### src/rtl/pwm_duty_pkg.sv
// Shared types and constants for the PWM duty soft-start sequencer.
package pwm_duty_pkg;

    // Default duty width; matches the 4-bit PWM generator's pulse_width.
    localparam int DEF_WIDTH_W = 4;

    // Width of the per-step period counter (STEP_PERIODS up to 255).
    localparam int STEP_CNT_W = 8;

    typedef enum logic {
        IDLE = 1'b0,
        RAMP = 1'b1
    } ramp_state_t;

endpackage

### src/rtl/pwm_period_tick.sv
// PWM period tick: synchronises the asynchronous clk_500Hz reference into
// clk_50MHz and emits a one-cycle pulse per rising edge. Reusable by any
// stage that needs to lock to the PWM period.
module pwm_period_tick (
    input  logic clk_50MHz,
    input  logic rst_n,
    input  logic clk_500Hz,
    output logic tick
);

    logic r_s1;
    logic r_s2;
    logic r_s3;

    // Two-flop synchroniser followed by an edge-detect flop.
    always_ff @(posedge clk_50MHz) begin
        if (!rst_n) begin
            r_s1 <= 1'b0;
            r_s2 <= 1'b0;
            r_s3 <= 1'b0;
        end else begin
            r_s1 <= clk_500Hz;
            r_s2 <= r_s1;
            r_s3 <= r_s2;
        end
    end

    assign tick = r_s2 & ~r_s3;

endmodule

### src/rtl/pwm_duty_ramp.sv
// Soft-start duty sequencer feeding the PWM generator's pulse_width.
// Accepts a target duty over valid/ready, then walks pulse_width toward it
// by STEP_SIZE once every STEP_PERIODS PWM periods.
// Optional build macro PWM_DUTY_RETARGET_EN: keeps target_ready high while
// ramping so a new target can redirect a ramp in flight.
module pwm_duty_ramp
    import pwm_duty_pkg::*;
#(
    parameter int WIDTH_W      = DEF_WIDTH_W,
    parameter int STEP_SIZE    = 1,
    parameter int STEP_PERIODS = 1
) (
    input  logic               clk_50MHz,
    input  logic               rst_n,
    input  logic               clk_500Hz,
    input  logic [WIDTH_W-1:0] target_width,
    input  logic               target_valid,
    output logic               target_ready,
    output logic [WIDTH_W-1:0] pulse_width,
    output logic               at_target,
    output logic               busy
);

    localparam logic [WIDTH_W:0] STEP_X = STEP_SIZE[WIDTH_W:0];
    localparam int               LAST_I = STEP_PERIODS - 1;
    localparam logic [STEP_CNT_W-1:0] CNT_LAST = LAST_I[STEP_CNT_W-1:0];

    ramp_state_t               r_state;
    ramp_state_t               w_state_nxt;
    logic [WIDTH_W-1:0]        r_pw;
    logic [WIDTH_W-1:0]        r_tgt;
    logic [STEP_CNT_W-1:0]     r_cnt;
    logic [WIDTH_W-1:0]        w_pw_nxt;
    logic [WIDTH_W-1:0]        w_tgt_nxt;
    logic [STEP_CNT_W-1:0]     w_cnt_nxt;
    logic [WIDTH_W-1:0]        w_step_pw;
    logic [WIDTH_W:0]          w_pw_x;
    logic [WIDTH_W:0]          w_tgt_x;
    logic [WIDTH_W:0]          w_sum;
    logic [WIDTH_W:0]          w_dif;
    logic                      w_tick;
    logic                      w_ready;
    logic                      w_xfer;
    logic                      w_step;

    pwm_period_tick u_tick (
        .clk_50MHz (clk_50MHz),
        .rst_n     (rst_n),
        .clk_500Hz (clk_500Hz),
        .tick      (w_tick)
    );

`ifdef PWM_DUTY_RETARGET_EN
    assign w_ready = 1'b1;
`else
    assign w_ready = (r_state == IDLE);
`endif

    assign w_xfer = target_valid & w_ready;
    assign w_step = (r_state == RAMP) & w_tick & (r_cnt == CNT_LAST);

    // One saturating step toward the latched target, one bit wider so the
    // add/subtract can never wrap past it.
    always_comb begin
        w_pw_x    = {1'b0, r_pw};
        w_tgt_x   = {1'b0, r_tgt};
        w_sum     = w_pw_x + STEP_X;
        w_dif     = w_pw_x - STEP_X;
        w_step_pw = r_pw;
        if (w_tgt_x > w_pw_x) begin
            w_step_pw = (w_sum >= w_tgt_x) ? r_tgt : w_sum[WIDTH_W-1:0];
        end else if (w_tgt_x < w_pw_x) begin
            w_step_pw = (w_pw_x <= w_tgt_x + STEP_X) ? r_tgt : w_dif[WIDTH_W-1:0];
        end
    end

    // Next-state logic: handshake, period counting and stepping.
    always_comb begin
        w_state_nxt = r_state;
        w_pw_nxt    = r_pw;
        w_tgt_nxt   = r_tgt;
        w_cnt_nxt   = r_cnt;
        case (r_state)
            IDLE: begin
                if (w_xfer) begin
                    w_tgt_nxt = target_width;
                    if (target_width != r_pw) begin
                        w_state_nxt = RAMP;
                        w_cnt_nxt   = '0;
                    end
                end
            end
            RAMP: begin
                if (w_tick) begin
                    w_cnt_nxt = w_step ? '0 : r_cnt + 1'b1;
                end
                // A coincident step still aims at the old target.
                if (w_step) begin
                    w_pw_nxt = w_step_pw;
                end
`ifdef PWM_DUTY_RETARGET_EN
                if (w_xfer) begin
                    w_tgt_nxt = target_width;
                end
`endif
                if (w_pw_nxt == w_tgt_nxt) begin
                    w_state_nxt = IDLE;
                end
            end
            default: w_state_nxt = IDLE;
        endcase
    end

    // State, duty, target and counter registers.
    always_ff @(posedge clk_50MHz) begin
        if (!rst_n) begin
            r_state <= IDLE;
            r_pw    <= '0;
            r_tgt   <= '0;
            r_cnt   <= '0;
        end else begin
            r_state <= w_state_nxt;
            r_pw    <= w_pw_nxt;
            r_tgt   <= w_tgt_nxt;
            r_cnt   <= w_cnt_nxt;
        end
    end

    assign target_ready = w_ready;
    assign pulse_width  = r_pw;
    assign at_target    = (r_pw == r_tgt);
    assign busy         = (r_state == RAMP);

endmodule

### config.mk
export PLATFORM = ihp-sg13g2
export DESIGN_NAME = pwm_duty_ramp
export DESIGN_NICKNAME = d
export VERILOG_FILES = /design/src/rtl/pwm_duty_pkg.sv /design/src/rtl/pwm_period_tick.sv /design/src/rtl/pwm_duty_ramp.sv
export SDC_FILE = /design/constraint.sdc
export NUM_CORES = 1
export LEC_CHECK = 0
export ABC_AREA = 1
export BUFFER_PORTS_ARGS = -buffer_cell sg13g2_buf_2
export CORE_MARGIN = 25
export CORE_UTILIZATION = 60
export DETAILED_ROUTE_END_ITERATION = 7
export GPL_ROUTABILITY_DRIVEN = 0
export PLACE_DENSITY_LB_ADDON = 0.3
export SETUP_SLACK_MARGIN = 0.2
export SLEW_MARGIN = 0
export SYNTH_ARGS = -nofsm -noshare
export SYNTH_HDL_FRONTEND = slang
export SYNTH_HIERARCHICAL = 1
export SYNTH_SLANG_ARGS = --single-unit
### constraint.sdc
create_clock -name clk_50MHz -period 2.09 [get_ports clk_50MHz]
set_clock_uncertainty 0.05 [all_clocks]
set_input_delay 0.3135 -clock clk_50MHz [delete_from_list [all_inputs] [get_ports clk_50MHz]]
set_output_delay 0.3135 -clock clk_50MHz [all_outputs]
set_load 0.1 [all_outputs]
==> flow_summary.toml, run 1 <==
[layout]
utilization_pct = 75.1
stdcell_count = 296
fin_nets = 303
antenna_cells = 0
area_growth_pct = 14.9
drive_above_1_share_pct = 22.6

[synth]
synthTopCellsByCount = "55 x nand2_1, 33 x inv_1, 28 x nor2_1"
synthCells = 241
ys_ff_latch = 20
synth_seq_area_share_pct = 34.0
synth_most_common_cell = "nand2_1"
syn-cell-area_mm2 = 0.00288
yosys-top-cells-area = "dfrbpq_1 34%, nand2_1 14%, nor2_1 7.0%"
synth.avg_cell_area_um2 = 12.0
synth.distinct_cells = 24
synth_top_area_share_pct = 34.0
ys_warn_count = 4
yosysTopAreaCell = "dfrbpq_1"
ys.flop_type = "dfrbpq_1"

[global_route]
antenna_found_initial = 0
grt_max_degree = 9
grt.total_usage_pct = 5.29
use_metal4_pct = 0.0661
metal2_usage_pct = 14.5
grt_pass1_wl_mm = 8.50
grt.overflow.total = 0
grt_pass1_vias = 1494
gr-usage-metal3_pct = 7.42
grt_busiest_layer = "Metal2"

[sta]
finalSetupViolCount = 0
tns_ps = 0
hold_viol = 0
drv_fanout = 0
finalMaxSlewViolations = 0
max_freq_mhz = 577
fin_crit_sh_pct = 82.9
rsz0062_at_grt = "false"
max_slew.worst_pin.slew_ps = 220
finalCriticalPeriod_ps = 1730
max-slew-margin-rel_pct = 91.2
worst_slack_ps = 357

[routing]
vias = 1619
drt_iter0_drc = 137
route.detailed.drc = 0
postRouteAntennaNets = 0
finalWirelength_mm = 5.27
drt_first_pass_iters = 4
post_drt_wl_per_cell_um = 17.8
via_per_inst = 5.47

[clock_network]
clkLatencyLatePin_ps = 190
numCtsBuffers = 5
cts.reportedPaths.clkPinSlew_ps = 60
cts-htree-levels = 2
cts_root_buffer = "buf_2"
clkSinkCount = 20
cts_tree = "done"
clock_path_buffers = 2

[setup_path]
critPathTopFamily = "simple AND/OR/NAND/NOR gates"
cp.arrival_ps = 1370
cp.required_ps = 1730
cp_cell_sequence = "inv_1 > nand2_2 > inv_1 > nand2_1 > nand2_2 > nor2_2 > nand3_1 > nand2_2 > nand2_2 > nor2_2 > buf_8"
path_buf_inv = 3
crit_path_frequent_cell = "nand2_2"
critPathSlowestCell = "dfrbpq_2"
reg2reg_from = "pulse_width[3]$_SDFFE_PN0P_"
worst-path-max-fanout = 6
critPathLaunchType = "register"
r2r_end = "busy$_SDFF_PN0_"
crit_path_end_kind = "output pin"
ff2ff_path_depth = 20
max_stage_delay_ps = 250
rrSetupSlack_ps = 360
crit_type = "register to output pin"

[run_status]
outcome = "complete, no violations"

[floorplanning]
dieArea_mm2 = 0.0142
core-area_mm2 = 0.00441
io_pins = 15
placementRows = 17
die_x_um = 119
taps = 0
start_util_pct = 65.4
die_y_um = 119

[worst_hold_path]
hp-start = "clk_500Hz"
min_path_cells = 3
hold_path_end = "u_tick/r_s1$_SDFF_PN0_"
hold_class = "primary input to register"

[place]
post-place-ws_ps = 288
placedCellCount = 275
dpl.hpwl_mm = 4.09
port_buffers = 14

[pwr]
p_per_area_mw_per_mm2 = 276
p_total_w = 0.000914
leakagePower_nw = 81.8
peakVddDrop_mv = 3.82

[job]
timing.max_cap.violations = 0
==> state kept, by name, indices dropped and copies added, names as in the netlist <==
| signal | flops |
|---|---|
| busy | 1 |
| pulse_width | 4 |
| r_cnt | 8 |
| r_tgt | 4 |
| u_tick/r_s1 | 1 |
| u_tick/r_s2 | 1 |
| u_tick/r_s3 | 1 |
==> power by group <==
| group | internal (W) | switching, W | total [W] |
|---|---|---|---|
| Clock | 0.0000636 | 0.0000821 | 0.000146 |
| Combinational | 0.0000725 | 0.000146 | 0.000218 |
| Sequential | 0.000535 | 0.0000144 | 0.000550 |
==> kinds of logic after synthesis <==
family / after synthesis / share of synthesized area (%)
compound gates: 29 / 9.50
xor+xnor: 8 / 4.03
buf+inv: 41 / 10.1
flops: 20 / 34.0
other cells: 2 / 0.503
simple gates: 141 / 41.9
==> per-stage QoR <==
stage | cell area (um2) | hold slack (ps)
2_1_floorplan | 3020 | 190
3_3_place_gp | 3110 | 198
3_5_place_dp | 3110 | 198
4_1_cts | 3180 | 201
5_1_grt | 3310 | 183
6_report | 3310 | 211
==> tightest hold or removal path, cell delays in order <==
cell     delay (ps)
buf_2            60
nand2_2          30
inv_1            20
==> per-layer routing <==
metal	routed length, um	vias to the layer above
Metal5	0	-
Metal4	331	0
Metal3	2090	60
Metal2	2840	709
Metal1	-	850
==> repair_timing <==
| action | in CTS | in global routing |
|---|---|---|
| resized for setup | 0 | 11 |
| endpoints found under the hold margin | 0 | 0 |
| hold buffers | 0 | 0 |
| setup buffers | 0 | 13 |
| setup endpoints to repair | 0 | 2 |
==> layout make-up <==
cell class              count  area (um2)
fillers                   232        1100
inverters                  38         218
repair buffers             32         276
flip-flops and latches     20         991
tie cells                  20         145
clock buffers               8        67.1
multi-input cells         178        1620
==> cells in the final DEF (no fill, tap or decap) <==
cell type,Yosys,final
nand2_1,55,52
inv_1,33,32
nor2_1,28,27
nand2_2,17,20
tiehi,2,20
buf_2,0,20
buf_1,1,19
nand3_1,15,15
a21oi_1,14,14
dfrbpq_1,20,14
o21ai_1,13,13
nor2_2,7,8
xnor2_1,7,7
inv_2,5,6
dfrbpq_2,0,6
nor3_1,5,5
nand4_1,4,4
nor2b_1,3,3
a21oi_2,2,2
nor2b_2,2,2
nand3b_1,2,2
nand2b_2,0,1
xor2_1,1,1
nand2b_1,2,1
nor4_2,1,1
buf_8,1,1
==> worst max-delay path by stage <==
stage                           startpoint              end  cells past startpoint
3_3_place_gp         r_tgt[1]$_SDFFE_PN0P_  busy$_SDFF_PN0_                     20
2_1_floorplan  pulse_width[3]$_SDFFE_PN0P_        at_target                     10
5_1_grt        pulse_width[3]$_SDFFE_PN0P_  busy$_SDFF_PN0_                     20
3_5_place_dp               busy$_SDFF_PN0_  busy$_SDFF_PN0_                     15
4_1_cts        pulse_width[3]$_SDFFE_PN0P_        at_target                     11
6_report       pulse_width[3]$_SDFFE_PN0P_        at_target                     11
Note: power is estimated with default switching activity, not from simulation.
==> inputs of run 2 (changes only) <==
==> constraint.sdc (replaced) <==
create_clock -name clk_50MHz -period 1.7 [get_ports clk_50MHz]
set_clock_uncertainty 0.05 [all_clocks]
set_input_delay 0.255 -clock clk_50MHz [delete_from_list [all_inputs] [get_ports clk_50MHz]]
set_output_delay 0.255 -clock clk_50MHz [all_outputs]
set_load 0.1 [all_outputs]
==> run 2 against run 1 <==
Net effect: critical path depth grew 8; sequential power is 23% higher; combinational power grew 43%; power increased by 28%; clock power up 25%; non-clock buffer count rose by 17; count of clock-buffer cells in the layout is the same; largest power group unchanged; final cell count increased by 5.7%; die area unchanged.
==> flow_summary.toml, run 2 (synthesized netlist as in run 1, its figures left out) <==
[floorplanning]
core-area_mm2 = 0.00441
dieArea_mm2 = 0.0142
taps = 0
io_pins = 15
die_x_um = 119
placementRows = 17
die_y_um = 119
start_util_pct = 65.4

[sta]
drv_fanout = 0
max_slew.worst_pin.slew_ps = 328
finalMaxSlewViolations = 0
finalCriticalPeriod_ps = 1690
max-slew-margin-rel_pct = 86.9
holdWs_ps = 140
fin_crit_sh_pct = 99.6
finalSetupViolCount = 0
rsz0062_at_grt = "true"
max_freq_mhz = 591
hold_viol = 0

[place]
dpl.hpwl_mm = 4.27
port_buffers = 14

[clock_network]
cts_hold_buf = 0
clkLatencyLatePin_ps = 200
clkSinkCount = 20
numCtsBuffers = 5
cts.reportedPaths.clkPinSlew_ps = 70
cts_root_buffer = "buf_2"
cts-htree-levels = 2
cts_tree = "done"
clock_path_buffers = 2

[global_route]
grt_pass1_vias = 1575
grt.overflow.total = 0
grt_pass1_wl_mm = 9.24
grt_max_degree = 9
antenna_found_initial = 0
grt.total_usage_pct = 5.80

[routing]
routed.top_layer = "Metal4"
finalWirelength_mm = 5.51
vias = 1609
via_per_inst = 5.14
route.metal3.wl_mm = 2.10
route.detailed.drc = 0
postRouteAntennaNets = 0
post_drt_wl_per_cell_um = 17.6
metal2_length_mm = 3.17
drt_iter0_drc = 104
drt_first_pass_iters = 4
dr_wl_metal4_um = 236

[pwr]
p_per_area_mw_per_mm2 = 333
p_total_w = 0.00117
peakVddDrop_mv = 6.47
leakagePower_nw = 71.6

[layout]
final_cell_mix = "44 x nand2_1, 35 x buf_1, 32 x inv_1"
area_growth_pct = 21.5
largest-register = "r_cnt"
fin_nets = 320
antenna_cells = 0
layout_commonest_cell = "nand2_1"
fillers = 218
drive_above_1_share_pct = 25.6
multi_input_area_mm2 = 0.00165
regArea_um2 = 994
largest_reg_flops = 8

[setup_path]
critPathLaunchType = "register"
worst-path-max-fanout = 6
cp.required_ps = 1720
cp.arrival_ps = 1720
crit_path_end_kind = "register"
crit_type = "register to register"

[run_status]
outcome = "complete, no violations"

[job]
timing.max_cap.violations = 0

[worst_hold_path]
hold_class = "primary input to register"
## run 2: cell count changes in the layout (fill, tap and decap cells not counted)
cell,delta
nand2_2,+8
buf_8,-1
a21oi_2,+1
nor2_2,+1
buf_16,+1
a21oi_1,-1
dfrbpq_1,-2
buf_1,+16
nor2_1,-1
dfrbpq_2,+2
nand2_1,-8
buf_2,+1
## run 2: final timing paths
path              depth (start not counted)  slack, ps                endpoint                        start
hold reg to reg                           2        220  u_tick/r_s2$_SDFF_PN0_       u_tick/r_s1$_SDFF_PN0_
setup reg to reg                         19          7         busy$_SDFF_PN0_  pulse_width[0]$_SDFFE_PN0P_
setup / recovery                         19          7         busy$_SDFF_PN0_  pulse_width[0]$_SDFFE_PN0P_
hold / removal                            3        140  u_tick/r_s1$_SDFF_PN0_                    clk_500Hz
## run 2: timing repair
action / in CTS / in global routing
gates resized for setup: 6 / 14
pin swaps: 3 / 9
setup endpoints to repair: 3 / 7
setup buffers: 9 / 8
## run 2: power breakdown
group          internal (W)  switching, W  total [W]
Clock             0.0000783      0.000104   0.000182
Combinational      0.000114      0.000198   0.000312
Sequential         0.000659     0.0000144   0.000674
## run 2: area by class of cell
| cell class | count | area share (%) |
|---|---|---|
| inverters | 38 | 6.22 |
| flip-flops and latches | 20 | 28.4 |
| clock buffers | 8 | 1.92 |
| repair buffers | 49 | 12.1 |
| multi-input cells | 178 | 47.3 |
| tie cells | 20 | 4.15 |
## run 2: routing by layer
layer	global-route usage, %	vias up
Metal5	0	-
Metal4	0.165	0
Metal3	7.75	42
Metal2	16.3	681
Metal1	-	886
## run 2: critical path, cell delays in order, from the launching register on
cell and delay [ps]:
dfrbpq_2 240, nand3_1 170, nand2_2 70, nand2_1 70
nand2_2 50, buf_1 80, nor2_1 50, nor2b_2 80
nand2_2 90, buf_2 100, nor2_1 70, nor2_2 50
nand2_2 40, nand3_1 70, nand2_1 60, nand2_2 50
nor2_2 50, nand2_2 50, nand2_2 30, a21oi_2 50
## run 2: per-stage QoR
stage,util (%),worst slack [ps],area (um2),std cells,setup TNS [ps]
floorplan,-,-35.0,3030,259,-57.4
global placement,73.6,5.90,3250,288,0
detailed placement,73.6,-31.3,3250,288,-31.3
CTS,77.0,55.5,3400,305,0
global route,79.4,-124,3500,313,-221
finish,79.4,6.92,3500,313,0
